## config.mk

```make
export PLATFORM = ihp-sg13g2
export DESIGN_NAME = ioctl_loader_flat
export DESIGN_NICKNAME = d
export VERILOG_FILES = /design/src/rtl/ioctl_loader_pkg.sv /design/src/rtl/ioctl_loader_if.sv /design/src/rtl/ioctl_loader_fifo.sv /design/src/rtl/ioctl_loader.sv /design/src/flat_wrapper.sv
export SDC_FILE = /design/constraint.sdc
export NUM_CORES = 1
export LEC_CHECK = 0
export BUFFER_PORTS_ARGS = -buffer_cell sg13g2_buf_4
export CORE_ASPECT_RATIO = 0.5
export CORE_MARGIN = 17
export CORE_UTILIZATION = 59
export CTS_BUF_LIST = sg13g2_buf_2 sg13g2_buf_4 sg13g2_buf_8
export CTS_CLUSTER_SIZE = 4
export DETAILED_ROUTE_END_ITERATION = 6
export PLACE_DENSITY = 0.83
export SETUP_SLACK_MARGIN = 0.02
export SLEW_MARGIN = 20
export SYNTH_ARGS = -nofsm -noshare
export SYNTH_HDL_FRONTEND = slang
export SYNTH_HIERARCHICAL = 1
export SYNTH_SLANG_ARGS = --single-unit
```

## constraint.sdc

```tcl
create_clock -name clk_sys -period 3.2 [get_ports clk_sys]
set_clock_uncertainty 0.1 [all_clocks]
set_input_delay 0.16 -clock clk_sys [delete_from_list [all_inputs] [get_ports clk_sys]]
set_output_delay 0.16 -clock clk_sys [all_outputs]
set_load 0.1 [all_outputs]
```

## src/rtl/ioctl_loader_pkg.sv

```systemverilog
// Shared types and constants for the ioctl download engine: FIFO entry layout,
// FSM encodings and default channel regions for BIOS, cartridge and RAM images.
package ioctl_loader_pkg;

    localparam int LOADER_ADDR_W = 25;
    localparam int LOADER_DW     = 16;

    localparam int LOADER_CH_BIOS = 0;
    localparam int LOADER_CH_CART = 1;
    localparam int LOADER_CH_RAM  = 2;

    localparam logic [LOADER_ADDR_W-1:0] LOADER_BASE_BIOS = 25'h0000000;
    localparam logic [LOADER_ADDR_W-1:0] LOADER_SIZE_BIOS = 25'h0080000;
    localparam logic [LOADER_ADDR_W-1:0] LOADER_BASE_CART = 25'h0800000;
    localparam logic [LOADER_ADDR_W-1:0] LOADER_SIZE_CART = 25'h0800000;
    localparam logic [LOADER_ADDR_W-1:0] LOADER_BASE_RAM  = 25'h1000000;
    localparam logic [LOADER_ADDR_W-1:0] LOADER_SIZE_RAM  = 25'h1000000;

    typedef struct packed {
        logic [LOADER_ADDR_W-1:0] addr;
        logic [LOADER_DW-1:0]     data;
    } loader_ent_t;

    typedef enum logic {
        DRAIN_IDLE,
        DRAIN_REQ
    } drain_state_t;

    typedef enum logic [1:0] {
        CMPL_OFF,
        CMPL_LOAD,
        CMPL_FLUSH
    } cmpl_state_t;

    function automatic logic [LOADER_DW-1:0] swap_bytes(input logic [LOADER_DW-1:0] d);
        return {d[7:0], d[15:8]};
    endfunction

endpackage

```

## src/rtl/ioctl_loader_if.sv

```systemverilog
// Bundles the HPS ioctl stream and the SDRAM write port seen by the loader.
// The loader uses the slave view; the host/SDRAM side uses the master view.
interface ioctl_loader_if #(
    parameter int ADDR_W = 25,
    parameter int DW     = 16
);
    logic              ioctl_download;
    logic [7:0]        ioctl_index;
    logic              ioctl_wr;
    logic [24:0]       ioctl_addr;
    logic [DW-1:0]     ioctl_dout;
    logic              ioctl_wait;
    logic              ram_req;
    logic [ADDR_W-1:0] ram_addr;
    logic [DW-1:0]     ram_din;
    logic              ram_ack;

    modport master (
        output ioctl_download, ioctl_index, ioctl_wr, ioctl_addr, ioctl_dout, ram_ack,
        input  ioctl_wait, ram_req, ram_addr, ram_din
    );

    modport slave (
        input  ioctl_download, ioctl_index, ioctl_wr, ioctl_addr, ioctl_dout, ram_ack,
        output ioctl_wait, ram_req, ram_addr, ram_din
    );
endinterface

```

## src/rtl/ioctl_loader_fifo.sv

```systemverilog
// Show-ahead FIFO: the head entry is readable without a pop, so the drain side
// can present it on the SDRAM port in the cycle after it was written.
module loader_fifo #(
    parameter int WIDTH = 41,
    parameter int DEPTH = 8
) (
    input  logic                   clk,
    input  logic                   srst,
    input  logic                   push,
    input  logic [WIDTH-1:0]       push_data,
    input  logic                   pop,
    output logic [WIDTH-1:0]       head,
    output logic [$clog2(DEPTH):0] count,
    output logic                   full,
    output logic                   empty
);
    localparam int PTR_W = $clog2(DEPTH);
    localparam int CNT_W = PTR_W + 1;

    logic [WIDTH-1:0] mem_q [DEPTH];
    logic [PTR_W-1:0] wr_ptr_q, wr_ptr_d, rd_ptr_q, rd_ptr_d;
    logic [CNT_W-1:0] count_q, count_d;
    logic             do_push, do_pop;

    assign full    = (count_q == CNT_W'(DEPTH));
    assign empty   = (count_q == '0);
    assign do_push = push & ~full;
    assign do_pop  = pop & ~empty;

    always_comb begin
        wr_ptr_d = wr_ptr_q + PTR_W'(do_push);
        rd_ptr_d = rd_ptr_q + PTR_W'(do_pop);
        count_d  = count_q + CNT_W'(do_push) - CNT_W'(do_pop);
    end

    // Storage carries no reset; only pointers and occupancy define validity.
    always_ff @(posedge clk) begin
        if (do_push) begin
            mem_q[wr_ptr_q] <= push_data;
        end
    end

    always_ff @(posedge clk) begin
        if (srst) begin
            wr_ptr_q <= '0;
            rd_ptr_q <= '0;
            count_q  <= '0;
        end else begin
            wr_ptr_q <= wr_ptr_d;
            rd_ptr_q <= rd_ptr_d;
            count_q  <= count_d;
        end
    end

    assign head  = mem_q[rd_ptr_q];
    assign count = count_q;

endmodule

```

## src/rtl/ioctl_loader.sv

```systemverilog
// Multi-channel HPS download engine: maps ioctl writes into per-channel SDRAM
// regions, buffers them in a FIFO and drains them through the SDRAM write port.
module ioctl_loader
    import ioctl_loader_pkg::*;
#(
    parameter int NUM_CH     = 4,
    parameter int FIFO_DEPTH = 8,
    parameter int ADDR_W     = LOADER_ADDR_W,
    parameter int DW         = LOADER_DW
) (
    input  logic              clk_sys,
    input  logic              reset,
    ioctl_loader_if.slave     bus,
    input  logic [ADDR_W-1:0] ch_base [NUM_CH],
    input  logic [ADDR_W-1:0] ch_size [NUM_CH],
    input  logic              ch_swap [NUM_CH],
    output logic              busy,
    output logic              done,
    output logic              err
);
    localparam int CH_W  = (NUM_CH > 1) ? $clog2(NUM_CH) : 1;
    localparam int CNT_W = $clog2(FIFO_DEPTH) + 1;
    localparam int ENT_W = $bits(loader_ent_t);

    logic [5:0]       ch;
    logic [CH_W-1:0]  ch_sel;
    logic             ch_ok, in_range, wr_en, push, pop, bad;
    logic             fifo_full, fifo_empty;
    logic [CNT_W-1:0] fifo_count, count_next;
    logic [ENT_W-1:0] head_raw;
    loader_ent_t      push_ent, head_ent;
    logic [DW-1:0]    dout_sw;
    logic             dl_rise, dl_fall;
    logic             unused_bits;

    drain_state_t drain_q, drain_d;
    cmpl_state_t  cmpl_q, cmpl_d;
    logic         wait_q, wait_d, done_q, done_d, err_q, err_d, dl_prev_q, dl_prev_d;

    assign ch          = bus.ioctl_index[5:0];
    assign ch_sel      = ch[CH_W-1:0];
    assign ch_ok       = (32'(ch) < NUM_CH);
    assign in_range    = (bus.ioctl_addr < ch_size[ch_sel]);
    assign wr_en       = bus.ioctl_download & bus.ioctl_wr;
    // Full-FIFO pushes are dropped even when a pop lands in the same cycle.
    assign push        = wr_en & ch_ok & in_range & ~fifo_full;
    assign bad         = wr_en & ~(ch_ok & in_range & ~fifo_full);
    assign pop         = (drain_q == DRAIN_REQ) & bus.ram_ack;
    assign count_next  = fifo_count + CNT_W'(push) - CNT_W'(pop);
    assign dout_sw     = ch_swap[ch_sel] ? swap_bytes(bus.ioctl_dout) : bus.ioctl_dout;
    assign unused_bits = ^{bus.ioctl_index[7:6], bus.ioctl_addr[0]};

    always_comb begin
        push_ent.addr = ch_base[ch_sel] + {bus.ioctl_addr[24:1], 1'b0};
        push_ent.data = dout_sw;
    end

    loader_fifo #(
        .WIDTH (ENT_W),
        .DEPTH (FIFO_DEPTH)
    ) u_fifo (
        .clk       (clk_sys),
        .srst      (reset),
        .push      (push),
        .push_data (push_ent),
        .pop       (pop),
        .head      (head_raw),
        .count     (fifo_count),
        .full      (fifo_full),
        .empty     (fifo_empty)
    );

    assign head_ent = head_raw;

    // Drain: stay in REQ across pops while entries remain, giving one word per cycle.
    always_comb begin
        drain_d = drain_q;
        case (drain_q)
            DRAIN_IDLE: if (!fifo_empty) drain_d = DRAIN_REQ;
            DRAIN_REQ:  if (pop && count_next == '0) drain_d = DRAIN_IDLE;
            default:    drain_d = DRAIN_IDLE;
        endcase
    end

    always_comb begin
        cmpl_d    = cmpl_q;
        done_d    = 1'b0;
        err_d     = err_q;
        dl_prev_d = bus.ioctl_download;
        dl_rise   = bus.ioctl_download & ~dl_prev_q;
        dl_fall   = ~bus.ioctl_download & dl_prev_q;
        wait_d    = (count_next >= CNT_W'(FIFO_DEPTH - 1));
        case (cmpl_q)
            CMPL_OFF:  if (dl_rise) cmpl_d = CMPL_LOAD;
            CMPL_LOAD: if (dl_fall) cmpl_d = CMPL_FLUSH;
            CMPL_FLUSH: begin
                if (dl_rise) begin
                    cmpl_d = CMPL_LOAD;
                end else if (fifo_empty && drain_q == DRAIN_IDLE) begin
                    done_d = 1'b1;
                    cmpl_d = CMPL_OFF;
                end
            end
            default: cmpl_d = CMPL_OFF;
        endcase
        if (dl_rise) err_d = 1'b0;
        if (bad)     err_d = 1'b1;
    end

    always_ff @(posedge clk_sys) begin
        if (reset) begin
            drain_q   <= DRAIN_IDLE;
            cmpl_q    <= CMPL_OFF;
            wait_q    <= 1'b0;
            done_q    <= 1'b0;
            err_q     <= 1'b0;
            dl_prev_q <= 1'b0;
        end else begin
            drain_q   <= drain_d;
            cmpl_q    <= cmpl_d;
            wait_q    <= wait_d;
            done_q    <= done_d;
            err_q     <= err_d;
            dl_prev_q <= dl_prev_d;
        end
    end

    assign bus.ioctl_wait = wait_q;
    assign bus.ram_req    = (drain_q == DRAIN_REQ);
    assign bus.ram_addr   = bus.ram_req ? head_ent.addr : '0;
    assign bus.ram_din    = bus.ram_req ? head_ent.data : '0;
    assign busy           = (cmpl_q != CMPL_OFF);
    assign done           = done_q;
    assign err            = err_q;

endmodule
```

## src/flat_wrapper.sv

```systemverilog
// flat-port wrapper written by rule: the top's interface ports become plain ports
module ioctl_loader_flat import ioctl_loader_pkg::*;
#(
    parameter int NUM_CH     = 4,
    parameter int FIFO_DEPTH = 8,
    parameter int ADDR_W     = LOADER_ADDR_W,
    parameter int DW         = LOADER_DW
)
  (clk_sys, reset, ch_base, ch_size, ch_swap, busy, done, err, bus_ioctl_download, bus_ioctl_index, bus_ioctl_wr, bus_ioctl_addr, bus_ioctl_dout, bus_ram_ack, bus_ioctl_wait, bus_ram_req, bus_ram_addr, bus_ram_din);
  ioctl_loader_if #(.ADDR_W(ADDR_W), .DW(DW)) bus_i ();
  input  logic clk_sys;
  input  logic reset;
  input  logic [ADDR_W-1:0] ch_base[NUM_CH];
  input  logic [ADDR_W-1:0] ch_size[NUM_CH];
  input  logic ch_swap[NUM_CH];
  output logic busy;
  output logic done;
  output logic err;
  input wire logic [$bits(bus_i.ioctl_download)-1:0] bus_ioctl_download;
  input wire logic [$bits(bus_i.ioctl_index)-1:0] bus_ioctl_index;
  input wire logic [$bits(bus_i.ioctl_wr)-1:0] bus_ioctl_wr;
  input wire logic [$bits(bus_i.ioctl_addr)-1:0] bus_ioctl_addr;
  input wire logic [$bits(bus_i.ioctl_dout)-1:0] bus_ioctl_dout;
  input wire logic [$bits(bus_i.ram_ack)-1:0] bus_ram_ack;
  output wire logic [$bits(bus_i.ioctl_wait)-1:0] bus_ioctl_wait;
  output wire logic [$bits(bus_i.ram_req)-1:0] bus_ram_req;
  output wire logic [$bits(bus_i.ram_addr)-1:0] bus_ram_addr;
  output wire logic [$bits(bus_i.ram_din)-1:0] bus_ram_din;
  assign bus_i.ioctl_download = bus_ioctl_download;
  assign bus_i.ioctl_index = bus_ioctl_index;
  assign bus_i.ioctl_wr = bus_ioctl_wr;
  assign bus_i.ioctl_addr = bus_ioctl_addr;
  assign bus_i.ioctl_dout = bus_ioctl_dout;
  assign bus_i.ram_ack = bus_ram_ack;
  assign bus_ioctl_wait = bus_i.ioctl_wait;
  assign bus_ram_req = bus_i.ram_req;
  assign bus_ram_addr = bus_i.ram_addr;
  assign bus_ram_din = bus_i.ram_din;
  ioctl_loader #(.NUM_CH(NUM_CH), .FIFO_DEPTH(FIFO_DEPTH), .ADDR_W(ADDR_W), .DW(DW)) u_core (.clk_sys(clk_sys), .reset(reset), .bus(bus_i), .ch_base(ch_base), .ch_size(ch_size), .ch_swap(ch_swap), .busy(busy), .done(done), .err(err));
endmodule
```

==> reports/qor.yml, run 1 <==
place:
  placed_cells: 2103
  place.gp.congestion: 0.654
  port_buffers: 301
  post_dp_cell_area_um2: 41500
  place_ws_ps: 46.2
  dp_hpwl_mm: 53.4
layout:
  layout.nets: 2472
  diodes: 0
  drive_gt1_frac: 0.209
  fillerInstances: 2239
  finish.instance_area_um2: 44200
  area_delta_synth_final_pct: 22.4
  final_common_cell: "mux2_1"
  mostFrequentLayoutCells: "mux2_1 (385), dfrbpq_1 (345), tiehi (345)"
  stdcell_count: 2223
  fin_util: 0.744
clock_tree:
  clkTransAtPathRegs_ps: 30
  insertion_delay_ps: 350
  clock_sinks: 345
  cts_tree: "built"
  cts_setup_buffers: 0
  cts_root_buffer: "buf_8"
  cts_buffers: 104
  cts_buffer_depth: 3
  h-tree-depth: 4
die:
  start_util: 0.608
  io_pins: 304
  core_area_um2: 59400
  dieHeight_um: 209
  die_w_um: 384
  fp-row-count: 45
  n_tap_cell: 0
  die_area_um2: 80200
routing:
  routedWlPerCell_um: 31.5
  first_pass_iters: 5
  wl_metal2_mm: 35.5
  viasPerCell: 5.86
  post-route-drc-count: 0
  wl_metal4_mm: 1.29
  drt_iter0_drc: 587
  ant_nets: 0
  via_count: 13000
  route.metal3.wl_mm: 33.1
  routed_wl_mm: 70.0
setup_path:
  end_kind: "flip-flop"
  crit_arrival_ps: 2930
  reg2reg_slack_ps: 390
  cp-start-kind: "flip-flop"
  worstPathRequired_ps: 3320
  reg2reg_depth: 13
  worst-setup-path-type: "flip-flop to flip-flop"
  crit_fanout: 8
grt:
  grt_usage: 0.112
  grt_max_degree: 17
  grt_pass1_wl_mm: 106
  grt_pass1_vias: 14400
  gr-total-overflow: 0
  antenna_found_initial: 0
synthesis:
  syn_inst: 1475
  synth.distinct_cells: 39
  netlist_area_um2: 36100
  synth_seq_cells: 345
  synth_area_leader_cell: "dfrbpq_1"
  avgSynthCellArea_um2: 24.5
  yosysSeqAreaShare: 0.468
  yosysWarnings: 5
  synth_top_area_frac: 0.468
  synth.area.top_cells: "dfrbpq_1 (47%), mux2_1 (19%), mux4_1 (14%)"
power:
  power_frac_comb: 0.112
  seq_power_share: 0.543
  p_clk_frac: 0.345
  total_power_mw: 11.4
  power_density_nw_per_um2: 258
  p_sw_mw: 2.01
  p_int_mw: 9.38
  ir_drop_v: 0.00497
  switching_share: 0.177
  leakagePower_nw: 1330
sta:
  fin_crit_sh: 0.877
  clock.fmax_mhz: 356
  layout_setup_ws_ps: 393
  relSlewSlack: 0.789
  finalSetupViolCount: 0
  tightest_slew_ps: 529
  rsz0062_at_grt: "false"
  hold_violations: 0
  drv_fanout: 1
  tns_ps: 0
  drv_slew: 0
  period_minus_slack_ps: 2810
  whs_ps: 60.0
status:
  violations: "max-fanout violations"
  status: "finished, violations left"
min_path:
  min_path_cells: 4
  min_path_type: "primary input to flip-flop"
run:
  max-cap-violations: 0
==> registers in the layout, indices dropped and copies added (netlist names) <==
signal                  cells
u_core/cmpl_q               2
u_core/u_fifo/wr_ptr_q      3
u_core/u_fifo/rd_ptr_q      3
u_core/dl_prev_q            1
u_core/done                 1
u_core/bus.ioctl_wait       1
u_core/bus.ram_req          1
u_core/u_fifo/mem_q       328
u_core/err                  1
u_core/u_fifo/count         4
==> worst paths after layout <==
kind / start / to
max: u_core/u_fifo/count[1] / u_core/u_fifo/mem_q[6][32]
min: bus_ram_ack / u_core/bus.ram_req
max reg2reg: u_core/u_fifo/count[1] / u_core/u_fifo/mem_q[6][32]
min reg2reg: u_core/cmpl_q[1] / u_core/done
==> power groups by stage <==
| stage | Clock (mW) | Combinational, mW | Sequential (mW) |
|---|---|---|---|
| 6_report | 3.93 | 1.27 | 6.19 |
| 5_1_grt | 4.12 | 1.39 | 6.20 |
| 4_1_cts | 3.92 | 1.27 | 6.19 |
| 3_5_place_dp | 0 | 1.26 | 6.24 |
| 3_3_place_gp | 0 | 1.23 | 6.23 |
| 2_1_floorplan | 0 | 0.905 | 6.21 |
==> cells in the mapped netlist, drive strengths merged <==
| library cell | count |
|---|---|
| mux2 | 387 |
| dfrbpq | 345 |
| buf | 158 |
| mux4 | 133 |
| and2 | 53 |
| xnor2 | 43 |
| inv | 39 |
| a21oi | 36 |
| nand2 | 35 |
| nor2 | 35 |
| o21ai | 30 |
| nand2b | 29 |
| nor3 | 24 |
| nand3 | 21 |
| a221oi | 16 |
| or2 | 15 |
| nand4 | 13 |
| nor2b | 12 |
| a22oi | 11 |
| nor4 | 11 |
| xor2 | 10 |
| a21o | 6 |
| nand3b | 4 |
| and3 | 2 |
| and4 | 2 |
| or4 | 2 |
| tiehi | 2 |
| or3 | 1 |
==> worst max-delay path, stage by stage (launching register included) <==
cell and delay, ps:
dfrbpq_1 260, nor3_2 100, nand2_2 100, inv_8 50
nand2b_1 160, a221oi_1 170, nand2_1 100, a221oi_1 180
a21oi_1 230, nor2_1 270, nand2b_2 100, nor3_2 260
buf_1 350, mux2_1 230
==> routing by layer <==
layer   track usage  share of wire
Metal2        0.261           0.51
Metal3        0.192           0.47
Metal4      0.00172          0.018
Metal5            0        0.00031
==> area by class of cell <==
cell class | instances | area (um^2) | share of cell area
multi-input combinational | 931 | 16300 | 0.368
clock buffer | 113 | 2670 | 0.0603
tie | 345 | 2500 | 0.0566
sequential | 345 | 16900 | 0.382
clock inverter | 2 | 12.7 | 0.000287
timing repair buffer | 448 | 5640 | 0.128
inverter | 39 | 225 | 0.00509
==> cell families after synthesis <==
group           synth area share
mux                        0.335
other cells             0.000402
xor+xnor                  0.0213
compound gates            0.0287
flops                      0.468
simple gates              0.0658
buf+inv                   0.0813
==> repair_timing <==
| action | CTS | global route |
|---|---|---|
| hold endpoints to repair | 7 | 0 |
| hold buffers | 5 | 0 |
| gates resized for setup | 0 | 0 |
(Power assumes the default switching activity.)
==> inputs of run 2 (changes only) <==
--- a/config.mk
+++ b/config.mk
@@ -6,16 +6,17 @@
 export NUM_CORES = 1
 export LEC_CHECK = 0
 export BUFFER_PORTS_ARGS = -buffer_cell sg13g2_buf_4
+export CAP_MARGIN = 15
 export CORE_ASPECT_RATIO = 0.5
 export CORE_MARGIN = 17
-export CORE_UTILIZATION = 59
+export CORE_UTILIZATION = 30
 export CTS_BUF_LIST = sg13g2_buf_2 sg13g2_buf_4 sg13g2_buf_8
 export CTS_CLUSTER_SIZE = 4
 export DETAILED_ROUTE_END_ITERATION = 6
-export PLACE_DENSITY = 0.83
 export SETUP_SLACK_MARGIN = 0.02
 export SLEW_MARGIN = 20
 export SYNTH_ARGS = -nofsm -noshare
 export SYNTH_HDL_FRONTEND = slang
 export SYNTH_HIERARCHICAL = 1
 export SYNTH_SLANG_ARGS = --single-unit
+export TNS_END_PERCENT = 100
==> run 2 against run 1 <==
The flow still finishes with violations (max-fanout violations). Die area grew 83%. Worst setup slack improved by 210 ps. Design area is 1.3% higher. Clock power barely moved. Cell count about the same. Routed wire length is 12% higher. Critical path depth rose by 1. Non-clock buffer count down 1. Combinational power up 3%. Critical path type is now primary input to flip-flop. Critical endpoint is now u_core/u_fifo/mem_q[6][40]. Largest cell class unchanged. Highest routed layer unchanged.
==> reports/qor.yml, run 2 (synthesized netlist as in run 1, its figures left out) <==
clock_tree:
  cts_root_buffer: "buf_8"  # unchanged
  cts_tree: "built"  # unchanged
  clkTransAtPathRegs_ps: 20  # was 30 ps
  clock_sinks: 345  # unchanged
  cts.hold.buffers_added: 3  # was 5
  cts_buffers: 104  # unchanged
  insertion_delay_ps: 340  # was 350 ps
  h-tree-depth: 4  # unchanged
  cts_setup_buffers: 0  # unchanged
  cts_buffer_depth: 3  # unchanged
  cts_resized: 0  # unchanged
routing:
  viasPerCell: 5.90  # was 5.86
  via_count: 13100  # was 13,000
  wl_metal4_mm: 1.02  # was 1.29 mm
  drt_iter0_drc: 554  # was 587
  first_pass_iters: 4  # was 5
  routed_wl_mm: 78.2  # was 70.0 mm
  post-route-drc-count: 0  # unchanged
  wl_metal2_mm: 43.1  # was 35.5 mm
  routedWlPerCell_um: 35.2  # was 31.5 um
  ant_nets: 0  # unchanged
  route.metal3.wl_mm: 33.9  # was 33.1 mm
min_path:
  whs_endpoint: "u_core/bus.ram_req"  # unchanged
  min_path_cells: 4  # unchanged
  min_path_type: "primary input to flip-flop"  # unchanged
  hold_start: "bus_ram_ack"  # unchanged
status:
  status: "finished, violations left"  # unchanged
  violations: "max-fanout violations"  # unchanged
die:
  die_area_um2: 147000  # was 80,200 um^2
  core_area_um2: 119000  # was 59,400 um^2
  fp-row-count: 64  # was 45
  dieHeight_um: 279  # was 209 um
  die_w_um: 525  # was 384 um
  start_util: 0.305  # was 0.608
  io_pins: 304  # unchanged
  n_tap_cell: 0  # unchanged
grt:
  grt_usage: 0.0684  # was 0.112
  gr-total-overflow: 0  # unchanged
  grt_pass1_vias: 14500  # was 14,400
  grt_max_degree: 17  # unchanged
  grt_pass1_wl_mm: 115  # was 106 mm
  antenna_found_initial: 0  # unchanged
sta:
  period_minus_slack_ps: 2600  # was 2810 ps
  fin_crit_sh: 0.811  # was 0.877
  layout_setup_ws_ps: 604  # was 393 ps
  whs_ps: 71.2  # was 60.0 ps
  hold_violations: 0  # unchanged
  tightest_slew_ps: 463  # was 529 ps
  relSlewSlack: 0.815  # was 0.789
  drv_slew: 0  # unchanged
  drv_fanout: 1  # unchanged
  tns_ps: 0  # unchanged
  finalSetupViolCount: 0  # unchanged
  clock.fmax_mhz: 385  # was 356 MHz
  rsz0062_at_grt: "false"  # unchanged
layout:
  seq_area_um2: 16900  # unchanged
  area_delta_synth_final_pct: 24.0  # was 22.4%
  mostFrequentLayoutCells: "mux2_1 (385), dfrbpq_1 (345), tiehi (345)"  # unchanged
  fillerInstances: 7129  # was 2,239
  largest_reg_flops: 328  # unchanged
  diodes: 0  # unchanged
  multi_input_area_um2: 16300  # unchanged
  stdcell_count: 2222  # was 2,223
  drive_gt1_frac: 0.226  # was 0.209
  regMostFlops: "u_core/u_fifo/mem_q"  # unchanged
  layout.nets: 2471  # was 2,472
  final_common_cell: "mux2_1"  # unchanged
power:
  total_power_mw: 11.4  # about the same
  power_density_nw_per_um2: 255  # was 258 nW/um^2
  ir_drop_v: 0.00256  # was 0.00497 V
  leakagePower_nw: 4940  # was 1330 nW
place:
  placed_cells: 2104  # was 2,103
  place.gp.congestion: 0.540  # was 0.654
  dp_hpwl_mm: 62.7  # was 53.4 mm
  place_ws_ps: 195  # was 46.2 ps
  port_buffers: 301  # unchanged
setup_path:
  reg2reg_slack_ps: 620  # was 390 ps
  worstPathRequired_ps: 3320  # about the same
  crit_fanout: 8  # unchanged
  reg2reg_depth: 16  # was 13
  r2r_end: "u_core/u_fifo/mem_q[3][35]"  # was u_core/u_fifo/mem_q[6][32]
  reg2reg_from: "u_core/u_fifo/count[2]"  # was u_core/u_fifo/count[1]
  crit_arrival_ps: 2710  # was 2930 ps
  end_kind: "flip-flop"  # unchanged
  cp-start-kind: "primary input"  # was flip-flop
  worst-setup-path-type: "primary input to flip-flop"  # was flip-flop to flip-flop
run:
  max-cap-violations: 0  # unchanged
run 2: cell count changes in the layout (fill, tap and decap cells not counted), sizes merged:
cell and delta:
buf +1, dlygate4sd3 -2
run 2: how the worst max path moves through the flow:
stage,startpoint,to,slack [ps],depth (start not counted)
final,bus_ioctl_index[0],u_core/u_fifo/mem_q[6][40],600,14
after global routing,u_core/u_fifo/count[2],u_core/u_fifo/mem_q[3][35],270,16
after global placement,bus_ioctl_index[0],u_core/u_fifo/mem_q[7][40],220,14
after detailed placement,bus_ioctl_index[0],u_core/u_fifo/mem_q[7][40],190,14
after floorplan,bus_ioctl_index[0],u_core/u_fifo/mem_q[2][0],790,18
after CTS,u_core/u_fifo/count[2],u_core/u_fifo/mem_q[3][35],530,16
run 2: power by group:
group,internal [mW],switching (mW)
sequential,6.12,0.0653
combinational,0.684,0.627
clock,2.58,1.36
total,9.38,2.05
run 2: routing by layer:
metal	part of all wire	up-vias	track usage
Metal3	0.43	133	0.111
Metal1	-	6947	-
Metal5	0.0016	-	0.000369
Metal2	0.55	6026	0.168
Metal4	0.013	4	0.000543
run 2: area by class of cell:
class                   instances  area share
tie cells                     345      0.0559
clock buffers                 113      0.0595
repair buffers                447       0.139
clock inverters                 2    0.000283
flip-flops and latches        345       0.377
inverters                      39     0.00502
multi-input cells             931       0.363
run 2: per-stage QoR:
step	utilization	instance area, um^2
after floorplan	-	38600
after global placement	0.355	42100
after detailed placement	0.355	42100
after CTS	0.378	44800
after global routing	0.378	44800
final	0.378	44800
run 2: worst max-delay path, cell delays in order:
cell      delay (ps)
buf_4            130
buf_4            190
buf_2            220
mux4_1           360
o21ai_1          110
a221oi_1          90
nand3b_1         150
nand3_1           70
nand4_1          160
a221oi_1         310
nor3_1           140
nor4_2           160
and4_1           300
mux2_2           160
==> inputs of run 3 (changes only) <==
--- a/config.mk
+++ b/config.mk
@@ -5,6 +5,7 @@
 export SDC_FILE = /design/constraint.sdc
 export NUM_CORES = 1
 export LEC_CHECK = 0
+export ABC_AREA = 1
 export BUFFER_PORTS_ARGS = -buffer_cell sg13g2_buf_4
 export CAP_MARGIN = 15
 export CORE_ASPECT_RATIO = 0.5
==> constraint.sdc (replaced) <==
create_clock -name clk_sys -period 2.7 [get_ports clk_sys]
set_clock_uncertainty 0.1 [all_clocks]
set_input_delay 0.135 -clock clk_sys [delete_from_list [all_inputs] [get_ports clk_sys]]
set_output_delay 0.135 -clock clk_sys [all_outputs]
set_load 0.1 [all_outputs]
==> run 3 against run 2 <==
Design area grew 7.1%. Via count grew 47%. Global-route usage grew 0.37 points. Count of clock-buffer cells in the layout is the same. Sequential power grew 16%. Largest power group unchanged. The run still ends with max-fanout violations unresolved. Synthesized cell count grew 78%. Sequential share of layout area shrank 2.5 points. Routed wire length grew 9.2%.
==> reports/qor.yml, run 3 <==
power:
  power_density_nw_per_um2: 276  # was 255 nW/um^2
  leakagePower_nw: 4750  # was 4940 nW
  ir_drop_v: 0.00841  # was 0.00256 V
setup_path:
  reg2reg_from: "u_core/u_fifo/count[2]"  # unchanged
  endpoint: "u_core/u_fifo/mem_q[7][31]"  # was u_core/u_fifo/mem_q[6][40]
  cp-start-kind: "primary input"  # unchanged
  crit_path_max_incr_delay_ps: 190  # was 360 ps
  end_kind: "flip-flop"  # unchanged
  critPathSlowestCell: "o21ai_1"  # was mux4_1
  r2r_end: "u_core/u_fifo/mem_q[7][31]"  # was u_core/u_fifo/mem_q[3][35]
  reg2reg_slack_ps: 670  # was 620 ps
  worstPathRequired_ps: 2790  # was 3320 ps
  crit_arrival_ps: 2570  # was 2710 ps
  critical_path.startpoint: "bus_ioctl_index[0]"  # unchanged
  reg2reg_depth: 14  # was 16
  worst-setup-path-type: "primary input to flip-flop"  # unchanged
  crit_fanout: 8  # unchanged
synthesis:
  yosys-mux-area-fraction: 0.0203  # was 0.335
  synth_commonest_cells: "o21ai_1 (644), nand2_1 (458), dfrbpq_1 (345)"  # was mux2_1 (385), dfrbpq_1 (345), mux4_1 (133)
  avgSynthCellArea_um2: 14.0  # was 24.5 um^2
  synth-simple-area-share: 0.164  # was 0.0658
  yosysMostFrequentCell: "o21ai_1"  # was mux2_1
  synth-main-ff-cell: "dfrbpq_1"  # unchanged
  synth.area.top_cells: "dfrbpq_1 (46%), o21ai_1 (16%), nand2_1 (9.1%)"  # was dfrbpq_1 (47%), mux2_1 (19%), mux4_1 (14%)
  synth.distinct_cells: 36  # was 39
  synth_area_leader_cell: "dfrbpq_1"  # unchanged
  netlist_area_um2: 36700  # was 36,100 um^2
  synth_seq_cells: 345  # unchanged
  synth_top_area_frac: 0.461  # was 0.468
  yosysSeqAreaShare: 0.461  # was 0.468
  synth_comb_area_leader: "compound AO/OA/AOI/OAI gates"  # was multiplexers
  synth-xor-area-share: 0.0123  # was 0.0213
  yosysWarnings: 5  # unchanged
  syn_inst: 2621  # was 1,475
  synth_compound_area_frac: 0.230  # was 0.0287
status:
  violations: "max-fanout violations"  # unchanged
  status: "finished, violations left"  # unchanged
die:
  die_w_um: 529  # was 525 um
  start_util: 0.307  # was 0.305
  fp-row-count: 64  # unchanged
  dieHeight_um: 281  # was 279 um
  n_tap_cell: 0  # unchanged
  core_area_um2: 119000  # about the same
  io_pins: 304  # unchanged
  die_area_um2: 149000  # was 147,000 um^2
grt:
  grt_pass1_vias: 19400  # was 14,500
  antenna_found_initial: 0  # unchanged
  grt_usage: 0.0721  # was 0.0684
  grt_pass1_wl_mm: 130  # was 115 mm
  gr-total-overflow: 0  # unchanged
  grt_max_degree: 17  # unchanged
sta:
  tightest_slew_ps: 422  # was 463 ps
  hold_violations: 0  # unchanged
  relSlewSlack: 0.832  # was 0.815
  drv_slew: 0  # unchanged
  clock.fmax_mhz: 404
  rsz0062_at_grt: "false"  # unchanged
  finalSetupViolCount: 0  # unchanged
  drv_fanout: 1  # unchanged
  period_minus_slack_ps: 2470
  fin_crit_sh: 0.916
place:
  place.gp.congestion: 0.559  # was 0.540
  dp_hpwl_mm: 69.8  # was 62.7 mm
  post_dp_cell_area_um2: 45100  # was 42,100 um^2
  placed_cells: 3437  # was 2,104
  port_buffers: 301  # unchanged
clock_tree:
  cts_tree: "built"  # unchanged
  clkTransAtPathRegs_ps: 30  # was 20 ps
  cts_setup_buffers: 0  # unchanged
  cts_buffer_depth: 3  # unchanged
  clock_sinks: 345  # unchanged
  h-tree-depth: 4  # unchanged
  insertion_delay_ps: 340  # about the same
  cts_buffers: 104  # unchanged
  cts_root_buffer: "buf_8"  # unchanged
layout:
  regMostFlops: "u_core/u_fifo/mem_q"  # unchanged
  fin_util: 0.402  # was 0.378
  final_common_cell: "o21ai_1"  # was mux2_1
  diodes: 0  # unchanged
  mostFrequentLayoutCells: "o21ai_1 (644), nand2_1 (458), dfrbpq_1 (345), tiehi (345), buf_4 (331)"  # was mux2_1 (385), dfrbpq_1 (345), tiehi (345)
  drive_gt1_frac: 0.170  # was 0.226
  stdcell_count: 3565  # was 2,222
  area_delta_synth_final_pct: 30.7  # was 24.0%
  finish.instance_area_um2: 48000  # was 44,800 um^2
  largest_reg_flops: 328  # unchanged
  layout.nets: 3814  # was 2,471
routing:
  wl_metal2_mm: 45.8  # was 43.1 mm
  top_layer: "Metal4"  # was Metal5
  routedWlPerCell_um: 23.9  # was 35.2 um
  wl_metal4_mm: 2.79  # was 1.02 mm
  drt_iter0_drc: 940  # was 554
  first_pass_iters: 5  # was 4
  viasPerCell: 5.42  # was 5.90
  via_count: 19300  # was 13,100
  ant_nets: 0  # unchanged
  route.metal3.wl_mm: 36.8  # was 33.9 mm
  routed_wl_mm: 85.4  # was 78.2 mm
  post-route-drc-count: 0  # unchanged
min_path:
  min_path_type: "primary input to flip-flop"  # unchanged
run:
  max-cap-violations: 0  # unchanged
-- run 3: worst max-delay path: cells and delay by family --
kind	cells	cell delay, ps
and+or+nand+nor	15	1120
buffers and inverters	7	690
AOI/OAI and AO/OA	7	610
-- run 3: worst min path at each step --
stage,start,end,slack [ps],cells past startpoint
after CTS,bus_ioctl_dout[0],u_core/u_fifo/mem_q[1][8],10,5
final,bus_ioctl_addr[1],u_core/u_fifo/mem_q[1][17],20,5
after global routing,bus_ioctl_dout[1],u_core/u_fifo/mem_q[1][9],7,5
after detailed placement,u_core/u_fifo/mem_q[3][4],u_core/u_fifo/mem_q[3][4],180,2
after floorplan,bus_ioctl_download,u_core/dl_prev_q,140,2
after global placement,u_core/u_fifo/mem_q[0][23],u_core/u_fifo/mem_q[0][23],180,2
-- run 3: cells by family (layout without fill, tap and decap cells) --
kind of cell,after synthesis,in the layout
multiplexers,41,41
AO/OA/AOI/OAI,925,925
XOR/XNOR,31,31
buffers and inverters,495,1096
flip-flops,345,345
other,2,345
AND/OR/NAND/NOR,782,782
-- run 3: cell type report --
type                       count  area, um^2
fill                        7585       71500
sequential                   345       16900
multi-input combinational   1779       15700
timing repair buffer         662        8460
clock buffer                 113        2670
tie                          345        2500
inverter                     319        1770
clock inverter                 2        12.7
-- run 3: what timing repair did --
action,in CTS,in global routing
setup endpoints to repair,0,25
hold buffers,13,0
resized for setup,0,4
endpoints found under the hold margin,14,0
-- run 3: power by group --
group          internal, mW  switching (mW)  total [mW]
registers              7.10          0.0592        7.16
logic                 0.586           0.844        1.43
clock network          3.05            1.62        4.68
-- run 3: metal layers --
layer / up-vias / track usage
Metal1: 10400 / -
Metal2: 8585 / 0.178
Metal3: 386 / 0.116
Metal4: 0 / 0
Metal5: - / 0
-- run 3: per-stage QoR --
stage / hold slack [ps] / power (mW) / setup TNS [ps] / setup WS [ps]
4_1_cts: 11.8 / 13.3 / 0 / 25.7
5_1_grt: 6.79 / 13.7 / 0 / 29.3
3_5_place_dp: 180 / 8.62 / -5460 / -152
2_1_floorplan: 139 / 8.05 / 0 / 348
3_3_place_gp: 177 / 8.60 / -1150 / -54.5
6_report: 17.1 / 13.3 / 0 / 227
